[config.mk]
export PLATFORM = asap7
export DESIGN_NAME = fft_sequencer
export DESIGN_NICKNAME = d
export VERILOG_FILES = /design/src/rtl/fft_pkg.sv /design/src/rtl/fft_frame_buffer.sv /design/src/rtl/fft_sequencer.sv
export SDC_FILE = /design/constraint.sdc
export NUM_CORES = 1
export LEC_CHECK = 0
export BUFFER_PORTS_ARGS = -buffer_cell BUFx2_ASAP7_75t_R
export CAP_MARGIN = 20
export CORE_MARGIN = 3
export CORE_UTILIZATION = 45
export CORNER = TC
export DETAILED_ROUTE_END_ITERATION = 7
export PLACE_DENSITY = 0.68
export SLEW_MARGIN = 25
export SYNTH_ARGS = -nofsm -noshare
export SYNTH_HDL_FRONTEND = slang
export SYNTH_SLANG_ARGS = --single-unit
[constraint.sdc]
# times in ps, capacitances in fF
create_clock -name clk -period 2200 [get_ports clk]
set_clock_uncertainty 20 [all_clocks]
set_input_delay 330 -clock clk [delete_from_list [all_inputs] [get_ports clk]]
set_output_delay 330 -clock clk [all_outputs]
set_load 1 [all_outputs]
[src/rtl/fft_pkg.sv]
// Shared constants and the sequencer state type for the 8-point FFT blocks.
package fft_pkg;

  localparam int FFT_N    = 8;
  localparam int SAMPLE_W = 32;
  localparam int CPLX_W   = 64;
  localparam int FRAME_W  = 256;
  localparam int IDX_W    = $clog2(FFT_N);

  typedef enum logic [1:0] {
    LOAD   = 2'd0,
    SETTLE = 2'd1,
    DRAIN  = 2'd2
  } fft_seq_state_t;

endpackage

[src/rtl/fft_frame_buffer.sv]
// 8 x 32-bit slot-addressed frame register with a flat 256-bit read.
// Slot 0 lands in the MSBs of frame_o.
module fft_frame_buffer
  import fft_pkg::*;
(
  input  logic                clk,
  input  logic                rst,
  input  logic                wr_en_i,
  input  logic [IDX_W-1:0]    wr_addr_i,
  input  logic [SAMPLE_W-1:0] wr_data_i,
  output logic [FRAME_W-1:0]  frame_o
);

  logic [SAMPLE_W-1:0] slot_q [FFT_N];

  always_ff @(posedge clk or posedge rst) begin
    if (rst) begin
      for (int i = 0; i < FFT_N; i++) slot_q[i] <= '0;
    end else if (wr_en_i) begin
      slot_q[wr_addr_i] <= wr_data_i;
    end
  end

  always_comb begin
    frame_o = '0;
    for (int i = 0; i < FFT_N; i++) begin
      frame_o[FRAME_W-1-SAMPLE_W*i -: SAMPLE_W] = slot_q[i];
    end
  end

endmodule

[src/rtl/fft_sequencer.sv]
// Loads 8 real samples into the mainCalc frame, waits SETTLE_CYCLES, captures
// the four complex results and streams them out in index order.
module fft_sequencer
  import fft_pkg::*;
#(
  parameter int SETTLE_CYCLES = 4
) (
  input  logic                clk,
  input  logic                rst,
  input  logic [SAMPLE_W-1:0] in_data,
  input  logic                in_valid,
  output logic                in_ready,
  output logic [FRAME_W-1:0]  fft_frame,
  input  logic [CPLX_W-1:0]   fft_out1,
  input  logic [CPLX_W-1:0]   fft_out2,
  input  logic [CPLX_W-1:0]   fft_out3,
  input  logic [CPLX_W-1:0]   fft_out4,
  output logic [CPLX_W-1:0]   out_data,
  output logic [1:0]          out_index,
  output logic                out_valid,
  input  logic                out_ready,
  output logic                busy
);

  if (SETTLE_CYCLES < 1 || SETTLE_CYCLES > 255) begin : g_bad_settle
    $error("fft_sequencer: SETTLE_CYCLES must be in 1..255");
  end

  localparam logic [7:0] SETTLE_LOAD = 8'(SETTLE_CYCLES - 1);

  // Handshakes: a transfer happens on a rising edge where valid && ready;
  // in_ready/out_valid depend on state_q only, so no input reaches them.
  fft_seq_state_t    state_q;
  logic [IDX_W-1:0]  wr_cnt_q;
  logic [7:0]        settle_cnt_q;
  logic [1:0]        rd_idx_q;
  logic [CPLX_W-1:0] res_q [4];
  logic [CPLX_W-1:0] out_data_q;
  logic              accept;

  assign accept    = in_valid && (state_q == LOAD);
  assign in_ready  = (state_q == LOAD);
  assign out_valid = (state_q == DRAIN);
  assign busy      = (state_q == SETTLE) || (state_q == DRAIN);
  assign out_data  = out_data_q;
  assign out_index = rd_idx_q;

  fft_frame_buffer u_frame (
    .clk       (clk),
    .rst       (rst),
    .wr_en_i   (accept),
    .wr_addr_i (wr_cnt_q),
    .wr_data_i (in_data),
    .frame_o   (fft_frame)
  );

  // out_data_q always mirrors res_q[rd_idx_q] so out_data is a pure register.
  always_ff @(posedge clk or posedge rst) begin
    if (rst) begin
      state_q      <= LOAD;
      wr_cnt_q     <= '0;
      settle_cnt_q <= '0;
      rd_idx_q     <= '0;
      out_data_q   <= '0;
      for (int i = 0; i < 4; i++) res_q[i] <= '0;
    end else begin
      case (state_q)
        LOAD: begin
          if (accept) begin
            wr_cnt_q <= wr_cnt_q + 3'd1;
            if (wr_cnt_q == 3'd7) begin
              state_q      <= SETTLE;
              settle_cnt_q <= SETTLE_LOAD;
            end
          end
        end
        SETTLE: begin
          if (settle_cnt_q == 8'd0) begin
            res_q[0]   <= fft_out1;
            res_q[1]   <= fft_out2;
            res_q[2]   <= fft_out3;
            res_q[3]   <= fft_out4;
            out_data_q <= fft_out1;
            rd_idx_q   <= 2'd0;
            state_q    <= DRAIN;
          end else begin
            settle_cnt_q <= settle_cnt_q - 8'd1;
          end
        end
        DRAIN: begin
          if (out_ready) begin
            rd_idx_q   <= rd_idx_q + 2'd1;
            out_data_q <= res_q[rd_idx_q + 2'd1];
            if (rd_idx_q == 2'd3) state_q <= LOAD;
          end
        end
        default: state_q <= LOAD;
      endcase
    end
  end

endmodule

* Yosys cells after proc, flatten, opt, wreduce, memory -nomap -nowiden
Index checks and enable logic that the tools add are counted.
Operators by class: order comparisons 3, mux-type cells 22, bitwise operators 2, $add $sub $neg 3, eq/ne operators 10, reductions and logical operators 12
Operator list (number):
- 256-bit bitwise mux | 1
- 64-bit two-way mux | 4
- 64-bit binary-select mux with 2-bit select | 1
- 64-bit case mux with 2 select lines | 1
- 32-bit demux with 3-bit select | 1
- 32-bit two-way mux | 1
- 8-bit two-way mux | 3
- 8-bit case mux with 2 select lines | 1
- 2-bit two-way mux | 7
- 2-bit by 1-bit != test with 1-bit output, second input constant | 5
- 8-bit logical NOT | 1
- 8-bit by 1-bit subtractor with 8-bit output, second input constant | 1
- 2-bit case mux with 3 select lines | 1
- 5-bit AND reduction | 1
- 2-bit equality test, second input constant | 2
- 4-bit greater-or-equal comparator, second input constant | 1
- 4-bit by 1-bit < comparator with 1-bit output, second input constant | 1
- 3-bit NOT with 4-bit output | 1
- 2-bit case mux with 2 select lines | 1
- 2-bit AND reduction | 2
- 4-bit AND reduction | 1
- 2-bit nonzero test | 2
- 3-bit by 1-bit adder with 3-bit output, second input constant | 1
- 3-bit equality test, second input constant | 1
- 9 further kinds | 10
Storage, ports and cells: word-level logic and storage cells 69, input bits 292, register bits 591, output and inout bits 325

* Logic depth before layout (Yosys ltp)
Gate-level depths: netlist of run 1.
depth in word-level cells 7, mapped depth 8, depth with buffers taken out 5

* By module
A second synthesis of run 1 with hierarchy kept.
Second synthesis, totals: cells, all modules 2649, area total of the unflattened synthesis 412.031 um2
By module, submodules not included:
- fft_sequencer | instances 1, area each 241.095 um2, cells an instance 1499
- fft_frame_buffer | instances 1, area each 170.936 um2, cells an instance 1150

* Least setup slack after synthesis of run 1
OpenSTA, ideal clock, no wires.
path type reg-to-output, from register state_q[0], to output port busy, arrival 238.7 ps, cell stages (with the launch flop) 7, slack 1611.2 ps, data required time 1850.0 ps, buffers on the path 3, path through DFFASRHQNx1 > INVx1 > NAND2x1 > BUFx2 > BUFx2 > BUFx2 > NAND2x1
On the way: cells in the longest elaborated chain, start to end 2, elaborated cells on any way between the ends 3
Ends and longest elaborated chain:
- start, declared | line fft_sequencer.sv:33 | fft_seq_state_t state_q;
- start signal, assigned | line fft_sequencer.sv:60 | state_q <= LOAD;
- start signal, assigned | line fft_sequencer.sv:72 | state_q <= SETTLE;
- start signal, assigned | line fft_sequencer.sv:85 | state_q <= DRAIN;
- 2-bit by 1-bit equality test with 1-bit output / 2-bit equality test (equally long branches) | line fft_sequencer.sv:44 | assign busy = (state_q == SETTLE) || (state_q == DRAIN);
- 1-bit logical OR * | line fft_sequencer.sv:44
- end, declared | line fft_sequencer.sv:22 | output logic busy
Every way passes the cells marked *; elsewhere a longest branch is shown, timed or not.

* Worst setup path after layout of run 1
from register state_q[1], to output port out_valid
On the way: cells in the longest elaborated chain, start to end 1
Ends and longest elaborated chain:
- 2-bit equality test | line fft_sequencer.sv:43 | assign out_valid = (state_q == DRAIN);
- end, declared | line fft_sequencer.sv:20 | output logic out_valid,
Every way passes these cells.

==> results by group, run 1 <==
Power and ir drop
  – Sw Pwr: ~0.57 mW
  – Internal power: 1.08 mW
  – Net Sw Frac: 34.5%
  – Pwr Density: 3270 nW/um^2
  – Worst VDD drop: about 0.96 mV
  – Clk pwr share: 15.2%
  – Power share of the combinational group: a little under half
  – Sequential power share: about two fifths
  – Total Power: approximately 1.7 mW
  – Pleak: 356 nW

CTS
  – Cts repair resizes: 0
  – CTS buffer count: 36
  – Worst-Skew Late Latency: 96 ps
  – CTS root buf: BUFx8
  – Clock transition at path regs: 16 ps
  – Hold-fix buffers, CTS: 0
  – CTS tree: built
  – H-tree depth: 2
  – Post-CTS setup buffer count: 0
  – CTS sink cnt: 591
  – Longest Clk Path Bufs: 3

Place
  – Detailed placement HPWL: 8.85 mm
  – IO buf count: 616
  – GPL Wtd Cong: 0.573
  – Placed cell count: 4114
  – Pre-CTS setup slack: around 1400 ps
  – Placed Area: 482 sq um

Detailed routing
  – Post-Route WL: 12.6 mm
  – Wirelength per Cell: 3.00 microns
  – Remaining DRCs: 0
  – Detail Route Antenna Nets: 0
  – Iteration-0 DRC Markers: between 700 and 800
  – Pre-Repair DR Iteration Count: 4
  – Vias: 31000
  – Via density: about 7.4

Layout
  – Share of layout cells above drive strength 1: 38.9%
  – Design area: roughly 510 sq um
  – N_diodes: 0
  – Fin util: 54.9%
  – Non-Filler Instances: 4200
  – Final net count: 4186
  – Layout area overhead: 20.9%

Global routing
  – Grt M3 use: 20.4%
  – GRT Resource Usage Total: 10.8%
  – Overflow after GRT: 0
  – First-pass GRT wire length: around 18 mm
  – Vias in the first global route: around 27000
  – Largest net degree at the start of global routing: 211
  – GRT M2 Usage: 22.6%
  – Layer carrying the most global-route usage: M2
  – M4 Track Usage GR: 5.46%

Timing
  – Fmax: 1230 MHz
  – Tcrit/Tclk final: 37.0%
  – Worst Tran Pin Value: 257 ps
  – Final hold vios: 0
  – Final Slew Violations: 0
  – Final setup vio count: 0
  – Final Critical Period: 813 ps
  – Fin Setup TNS: 0 ps
  – Slew headroom: just under 20%
  – Setup slack after layout: 1387 ps
  – Unrepaired setup endpoints after global routing: no
  – Hold WS: 43.9 ps

Synth
  – Synthesized cell area: 418 sq um
  – Yosys cell types: 34
  – Commonest cells post-synth: DFFASRHQNx1 (591), OA21x2 (514), INVx1 (459)
  – Ys Warns: 1
  – Avg Inst Size Synth: 0.148 sq um
  – Largest cells by area after synthesis: DFFASRHQNx1 (54%), OA21x2 (13%), NAND2x1 (7.5%)
  – Seq cells post-synth: 591
  – Top-count cell post-synth: DFFASRHQNx1
  – Ys flop type: DFFASRHQNx1
  – Ys async rst share: 100%
  – Mapped Cells: about 2800
  – Sequential area share after synthesis: 53.5%
  – Synth area leader: DFFASRHQNx1
  – Top cell type's share of synthesized area: 53.5%

Die
  – Die width: approximately 36 microns
  – Placement Rows: 112
  – Die area: ~1300 sq um
  – IO Count: 617
  – Die Ht: between 30 and 40 microns
  – Starting density of the core: 45.4%
  – Core area: 921 sq um

Critical path
  – Worst Reg2Reg Path Length in Cells: 10
  – WP data arrival: 463 ps
  – Critical Path Fanout Max: 67
  – Setup crit start kind: flip-flop
  – Worst Setup End Kind: primary output
  – R2R setup slack: about 1500 ps
  – R2R Path End: out_data[11]
  – WP data required: between 1500 and 2000 ps
  – Critical path class: flip-flop to primary output
  – RR Startpoint: settle_cnt_q[0]

Status
  – Status: finished clean

Run
  – Maxcap violations: 0

Worst hold path
  – Hold depth: 1
  – Min-delay src: settle_cnt_q[7]
  – Worst Hold Class: flip-flop to flip-flop
  – WHS Endpoint: settle_cnt_q[7]
cell type report:
| class | count | area, sq um |
|---|---|---|
| tie cells | 591 | 25.9 |
| multi-input cells | 1540 | 155 |
| fillers | 4934 | 415 |
| inverters | 461 | 20.3 |
| repair buffers | 673 | 57.3 |
| clock inverters | 12 | 1.44 |
| clock buffers | 51 | 13.7 |
| flip-flops and latches | 591 | 224 |
| well taps | 281 | 8.19 |
worst max-delay path: stages, from the launching register on:
cell and delay, ps:
DFFASRHQNx1 89, INVx2 23, NAND2x1 12, BUFx3 31, BUFx16f 34, INVx2 14, BUFx3 77, BUFx2 46
layer usage:
layer	up-vias	routed length, microns
M1	10800	-
M2	17400	4020
M3	2298	5730
M4	519	1830
M5	4	1020
M6	0	14
M7	-	0
worst max path at each step:
stage | start | end | slack (ps) | cells past startpoint
CTS | state_q[1] | out_valid | 1363 | 6
floorplan | rst | out_data[0] | 196 | 1
global route | state_q[1] | out_valid | 1377 | 7
global placement | rst | res_q[54] | 1446 | 5
detailed placement | rst | res_q[54] | 1440 | 5
finish | state_q[1] | out_valid | 1387 | 7
flip-flops by register name, summed over array words and instances, names as in the netlist:
signal,count
out_index,2
u_frame.frame_o,256
state_q,2
wr_cnt_q,3
settle_cnt_q,8
out_data,64
res_q,256
cell usage in the layout (no fill, tap or decap), types with 104 or more instances in the layout:
| cell type | count |
|---|---|
| OAI21x1 | 130 |
| AO32x1 | 129 |
| DFFASRHQNx1 | 591 |
| TIEHIx1 | 591 |
| OA211x2 | 129 |
| OA21x2 | 514 |
| OR2x2 | 130 |
| INVx1 | 457 |
| NAND2x1 | 359 |
| BUFx2 | 617 |
| OR3x1 | 104 |
power groups by stage:
stage               sequential (mW)  clock [mW]  combinational [mW]
floorplan                     0.643           0               0.583
CTS                           0.639       0.253               0.753
global placement              0.645           0               0.744
detailed placement            0.646           0               0.750
finish                        0.639       0.252               0.761
global route                  0.647       0.262               0.804
cells by family after synthesis:
kind of cell | share of synthesized area, %
simple gates | 13.3
buf+inv | 9.41
compound gates | 23.6
other cells | 0.0105
xor+xnor | 0.0767
flops | 53.5
(Power assumes the default switching activity.)
==> run 2: changes to the inputs <==
Settings changed: PLACE_DENSITY 0.68 to 0.71.
Clock period 2200 ps to 700 ps, I/O delays scaled along.
==> results by group, run 2 (synthesized netlist as in run 1, its figures left out) <==
Die
  – Starting density of the core: 45.4%
  – Die area: 1330 sq um
  – Core area: between 900 and 1000 sq um
  – Die Ht: 36.5 microns
  – Die width: 36.5 microns
  – IO Count: 617
  – Placement Rows: 112

Layout
  – Design area: 501 sq um
  – Layout area overhead: 19.8%
  – Commonest cells after routing, fill and taps aside: BUFx2 (622), DFFASRHQNx1 (591), TIEHIx1 (591), OA21x2 (514), INVx1 (457)
  – N_diodes: 0
  – Most common cell after layout, fill and taps aside: BUFx2
  – Share of layout cells above drive strength 1: 38.8%
  – Final net count: 4181

Timing
  – Fmax: 1900 MHz
  – Worst Tran Pin Value: 286 ps
  – Fin Setup TNS: 0 ps
  – Final Critical Period: 526 ps
  – Slew headroom: 10.8%
  – Final setup vio count: 0
  – Unrepaired setup endpoints after global routing: no
  – Tcrit/Tclk final: 75.1%
  – Final Slew Violations: 0
  – Final hold vios: 0

CTS
  – H-tree depth: 2
  – CTS buffer count: 35
  – Longest Clk Path Bufs: 3
  – Worst-Skew Late Latency: 96 ps
  – CTS tree: built
  – CTS sink cnt: 591
  – Cts repair resizes: 0
  – CTS root buf: BUFx8
  – Clock transition at path regs: approximately 19 ps

Critical path
  – Critical Path Fanout Max: 36
  – Top Family by Delay on Critical Path: buffers and inverters
  – R2R Path End: res_q[4]
  – Worst setup path startpoint: state_q[1]
  – WP data arrival: around 400 ps
  – Most used cell, CP: INVx2
  – Buf/Inv on CP: 4
  – CP max-delay cell: DFFASRHQNx1
  – RR Startpoint: settle_cnt_q[0]
  – Worst Setup End Kind: primary output
  – Critical Path End: out_valid
  – Setup crit start kind: flip-flop
  – Number of cells on the critical path: 5
  – WP data required: 575 ps
  – Crit path largest cell delay: between 90 and 100 ps
  – R2R setup slack: roughly 200 ps
  – Worst Reg2Reg Path Length in Cells: 6
  – Critical path class: flip-flop to primary output
  – CP Cell Sequence: INVx2 -> NAND2x1 -> INVx2 -> BUFx3 -> BUFx2

Detailed routing
  – Remaining DRCs: 0
  – Iteration-0 DRC Markers: 840
  – Post-Route WL: approximately 13 mm
  – Wirelength per Cell: approximately 3 microns
  – Detail Route Antenna Nets: 0
  – Vias: roughly 31000
  – Pre-Repair DR Iteration Count: 4
  – Via density: 7.50

Run
  – Maxcap violations: 0

Worst hold path
  – Worst Hold Class: input port to flip-flop
  – Hold depth: 2

Power and ir drop
  – Worst VDD drop: between 3 and 4 mV
  – Pwr Density: 10300 nW/um^2
  – Pleak: 346 nW

Global routing
  – M4 Track Usage GR: ~5.1%
  – Grt M3 use: 20.6%
  – GRT M2 Usage: 22.8%
  – Overflow after GRT: 0
  – Largest net degree at the start of global routing: 147
  – First-pass GRT wire length: 17.8 mm
  – GRT Resource Usage Total: 10.8%
  – Vias in the first global route: 27100
  – Layer carrying the most global-route usage: M2

Place
  – IO buf count: between 600 and 700
  – Detailed placement HPWL: 8.97 mm
  – GPL Wtd Cong: 0.583
  – Placed Area: a little under 500 sq um

Status
  – Status: finished clean
[run 2: cell count changes in the layout (fill, tap and decap cells not counted), sizes merged]
cell     delta
BUF         -2
CKINVDC     -1
INV         -3
[run 2: cell type report]
class                   instances  area, sq um
tie cells                     591         25.9
multi-input cells            1540          155
repair buffers                669         53.6
inverters                     461         20.4
flip-flops and latches        591          224
clock inverters                 8        0.671
fillers                      4858          420
well taps                     281         8.19
clock buffers                  53         13.6
[run 2: power breakdown]
part           leakage, nW  switching, mW  internal [mW]
combinational          221           1.11           1.27
clock                 21.6          0.361          0.408
sequential             104          0.315           1.70
[run 2: how the worst min path moves through the flow]
stage,from,to,slack [ps]
after CTS,fft_out2[27],res_q[155],4
after floorplan,settle_cnt_q[7],settle_cnt_q[7],40
after global placement,settle_cnt_q[7],settle_cnt_q[7],44
after detailed placement,settle_cnt_q[7],settle_cnt_q[7],45
final,fft_out4[38],res_q[38],10
after global routing,fft_out2[55],res_q[183],3
[run 2: through the flow]
stage	util (%)	hold WS [ps]	power, mW	setup WS (ps)	std cells
2_1_floorplan	-	40.2	3.83	32.5	3410
3_3_place_gp	52.5	43.7	4.37	226	4123
3_5_place_dp	52.5	44.8	4.39	222	4123
4_1_cts	54.0	3.70	5.15	165	4184
5_1_grt	54.4	3.39	5.34	154	4194
6_report	54.4	9.78	5.16	174	4194
[run 2: worst register-to-register path, stage by stage (launching register included)]
cell and delay, ps:
DFFASRHQNx1 88, AND5x2 57, AND5x2 106, BUFx10 61, BUFx24 35, OR2x2 86, OA21x2 22
[run 2: metal layers]
layer / routed length (microns) / vias to the layer above / part of all wire, %
M1: - / 10800 / -
M2: 4000 / 17500 / 32
M7: 1 / - / 0.0080
M5: 907 / 10 / 7.2
M4: 1900 / 541 / 15
M6: 4 / 2 / 0.032
M3: 5770 / 2582 / 46
[run 2: repair_timing]
item	in CTS	in global routing
hold buffers	0	1
setup buffers	0	0
hold endpoints to repair	0	2
==> run 3: changes to the inputs <==
Settings changed: ABC_AREA set to 1, PLACE_DENSITY 0.71 to 0.68.
Clock period 700 ps to 500 ps, I/O delays scaled along.
==> results by group, run 3 <==
Synth
  – Post-synthesis compound-gate area fraction: 22.7%
  – Post-synthesis simple-gate area fraction: 16.4%
  – Top cell type's share of synthesized area: between 50% and 60%
  – Sequential area share after synthesis: 50.7%
  – Top-count cell post-synth: INVx1
  – Largest cells by area after synthesis: DFFASRHQNx1 (51%), OAI21x1 (8.8%), AO21x1 (8.3%)
  – Mapped Cells: approximately 3200
  – Ys flop type: DFFASRHQNx1
  – Synthesized cell area: 442 sq um
  – Post-synthesis adder-cell area fraction: 0%
  – Seq cells post-synth: 591
  – Ys async rst share: 100%
  – Commonest cells post-synth: INVx1 (661), DFFASRHQNx1 (591), AO21x1 (421)
  – Ys Warns: 1
  – Avg Inst Size Synth: 0.138 sq um
  – Yosys cell types: 23
  – Largest family of logic cells by synthesized area: compound AO/OA/AOI/OAI gates
  – Post-synthesis xor/xnor area fraction: 0.0726%
  – Synth area leader: DFFASRHQNx1

Timing
  – Final Slew Violations: 0
  – Slew headroom: 23.8%
  – Final setup vio count: 0
  – Hold WS: 6.90 ps
  – Final Critical Period: approximately 480 ps
  – Fin Setup TNS: 0 ps
  – Unrepaired setup endpoints after global routing: no
  – Tcrit/Tclk final: between 90% and 100%
  – Setup slack after layout: around 23 ps
  – Final hold vios: 0
  – Worst Tran Pin Value: 244 ps
  – Fmax: 2100 MHz

Global routing
  – Largest net degree at the start of global routing: 193
  – Vias in the first global route: approximately 32000
  – GRT Resource Usage Total: between 10 and 15%
  – Overflow after GRT: 0
  – First-pass GRT wire length: between 15 and 20 mm

Critical path
  – Setup crit start kind: flip-flop
  – Worst Setup End Kind: flip-flop
  – R2R setup slack: 23 ps
  – Critical path class: flip-flop to flip-flop
  – RR Startpoint: settle_cnt_q[0]
  – WP data required: 551 ps
  – Worst Reg2Reg Path Length in Cells: 9
  – CP Cell Sequence: NAND2x2 -> NOR2x2 -> NAND2x2 -> NOR2x2 -> BUFx10 -> BUFx24 -> BUFx24 -> AO21x1 -> OAI21x1
  – CP max-delay cell: DFFASRHQNx1
  – WP data arrival: around 530 ps
  – Top Family by Delay on Critical Path: buffers and inverters
  – Critical Path Fanout Max: 83
  – Worst setup path startpoint: settle_cnt_q[0]
  – R2R Path End: res_q[68]
  – Crit path largest cell delay: 81 ps
  – Buf/Inv on CP: 3

Die
  – Die area: 1390 sq um
  – Starting density of the core: 45.5%
  – Die width: 37.3 microns
  – Placement Rows: 115
  – IO Count: ~620
  – Die Ht: between 30 and 40 microns
  – Core area: 971 sq um

Detailed routing
  – Detail Route Antenna Nets: 0
  – Remaining DRCs: 0
  – Vias: 34500
  – Post-Route WL: 13.2 mm
  – Pre-Repair DR Iteration Count: 6
  – Iteration-0 DRC Markers: roughly 690
  – Wirelength per Cell: 2.53 microns
  – Via density: roughly 6.6

Layout
  – Commonest cells after routing, fill and taps aside: BUFx2 (1192), INVx1 (658), DFFASRHQNx1 (591), TIEHIx1 (591), AO21x1 (421)
  – Most common cell after layout, fill and taps aside: BUFx2
  – Non-Filler Instances: between 5000 and 6000
  – Design area: 572 sq um
  – Layout area overhead: 29.5%
  – Share of layout cells above drive strength 1: 32.3%
  – Fin util: 58.9%
  – Final net count: 5175
  – N_diodes: 0
  – Fillers: 5084

CTS
  – Post-CTS setup buffer count: 0
  – CTS sink cnt: 591
  – Longest Clk Path Bufs: 3
  – CTS tree: built
  – H-tree depth: 2
  – Clock transition at path regs: between 15 and 20 ps
  – Worst-Skew Late Latency: 97 ps
  – CTS root buf: BUFx8
  – CTS buffer count: 36

Power and ir drop
  – Total Power: 7.52 mW
  – Internal power: 4.60 mW
  – Power share of the combinational group: 46.3%
  – Pwr Density: 13100 nW/um^2
  – Clk pwr share: between 10 and 15%
  – Net Sw Frac: around two fifths
  – Pleak: ~380 nW
  – Sw Pwr: 2.92 mW
  – Worst VDD drop: approximately 5.3 mV
  – Sequential power share: 39.1%

Run
  – Maxcap violations: 0

Place
  – IO buf count: 616
  – Placed Area: 513 sq um
  – Pre-CTS setup slack: 103 ps
  – Detailed placement HPWL: 9.38 mm
  – GPL Wtd Cong: about 0.58
  – Placed cell count: roughly 4600

Status
  – Status: finished clean

Worst hold path
  – WHS Endpoint: u_frame.frame_o[50]
  – Min-delay src: in_data[18]
  – Hold depth: 3
  – Worst Hold Class: input port to flip-flop
==> run 3: cell types whose count changed after synthesis, moves of 66 or more <==
cell / previous run / this run
AO21x1: 5 / 421
NOR2x1: 1 / 358
OA21x2: 514 / 161
INVx1: 459 / 661
OAI21x1: 130 / 332
AO32x1: 129 / 0
OA211x2: 129 / 0
OR2x2: 130 / 1
OR3x1: 104 / 0
NAND2x2: 2 / 81
NAND2x1: 359 / 289
AOI21x1: 3 / 69
==> run 3: how the worst max path moves through the flow <==
stage / endpoint / slack (ps) / cells past startpoint
after floorplan: out_data[0] / 1 / 1
after global placement: out_data[19] / 101 / 7
after detailed placement: out_data[19] / 103 / 7
after CTS: busy / 35 / 5
after global routing: res_q[195] / 18 / 9
final: res_q[68] / 23 / 9
==> run 3: worst reg2reg max path, delay by kind of cell (launching register included) <==
family,cells,stage delay [ps]
AOI/OAI and AO/OA,2,98
DFF,1,81
buffers and inverters,3,149
and+or+nand+nor,4,104
==> run 3: power groups by stage <==
stage / Clock (mW) / Combinational (mW) / Sequential [mW]
after CTS: 1.11 / 3.47 / 2.94
after global routing: 1.15 / 3.68 / 2.98
after global placement: 0 / 3.34 / 2.96
after detailed placement: 0 / 3.38 / 2.96
after floorplan: 0 / 2.59 / 2.91
final: 1.10 / 3.48 / 2.94
==> run 3: what timing repair did <==
action | 4_1_cts | 5_1_grt
resized for setup | 0 | 0
hold endpoints to repair | 681 | 42
hold buffers | 572 | 2
==> run 3: per-layer routing <==
| layer | part of all wire (%) | wire length (microns) | GRT usage [%] | up-vias |
|---|---|---|---|---|
| M4 | 17 | 2300 | 6.76 | 470 |
| M5 | 5.3 | 695 | 3.39 | 10 |
| M3 | 44 | 5830 | 20.5 | 2567 |
| M2 | 33 | 4330 | 23.6 | 18900 |
| M1 | - | - | - | 12500 |
| M7 | 0 | 0 | 0 | - |
| M6 | 0.0076 | 1 | 0 | 0 |
==> run 3: final cells by class <==
cell class,instances,area (sq um),share of cell area [%]
Sequential cell,591,224,39.2
Multi-Input combinational cell,1745,173,30.2
Timing Repair Buffer,1257,96.5,16.9
Inverter,661,29.1,5.09
Tie cell,591,25.9,4.52
Clock buffer,47,12.7,2.22
Tap cell,288,8.40,1.47
Clock inverter,18,2.80,0.489
==> run 3: cell families after synthesis <==
kind of cell | count (synthesis)
compound gates | 984
xor+xnor | 2
buf+inv | 854
flops | 591
other cells | 1
simple gates | 759
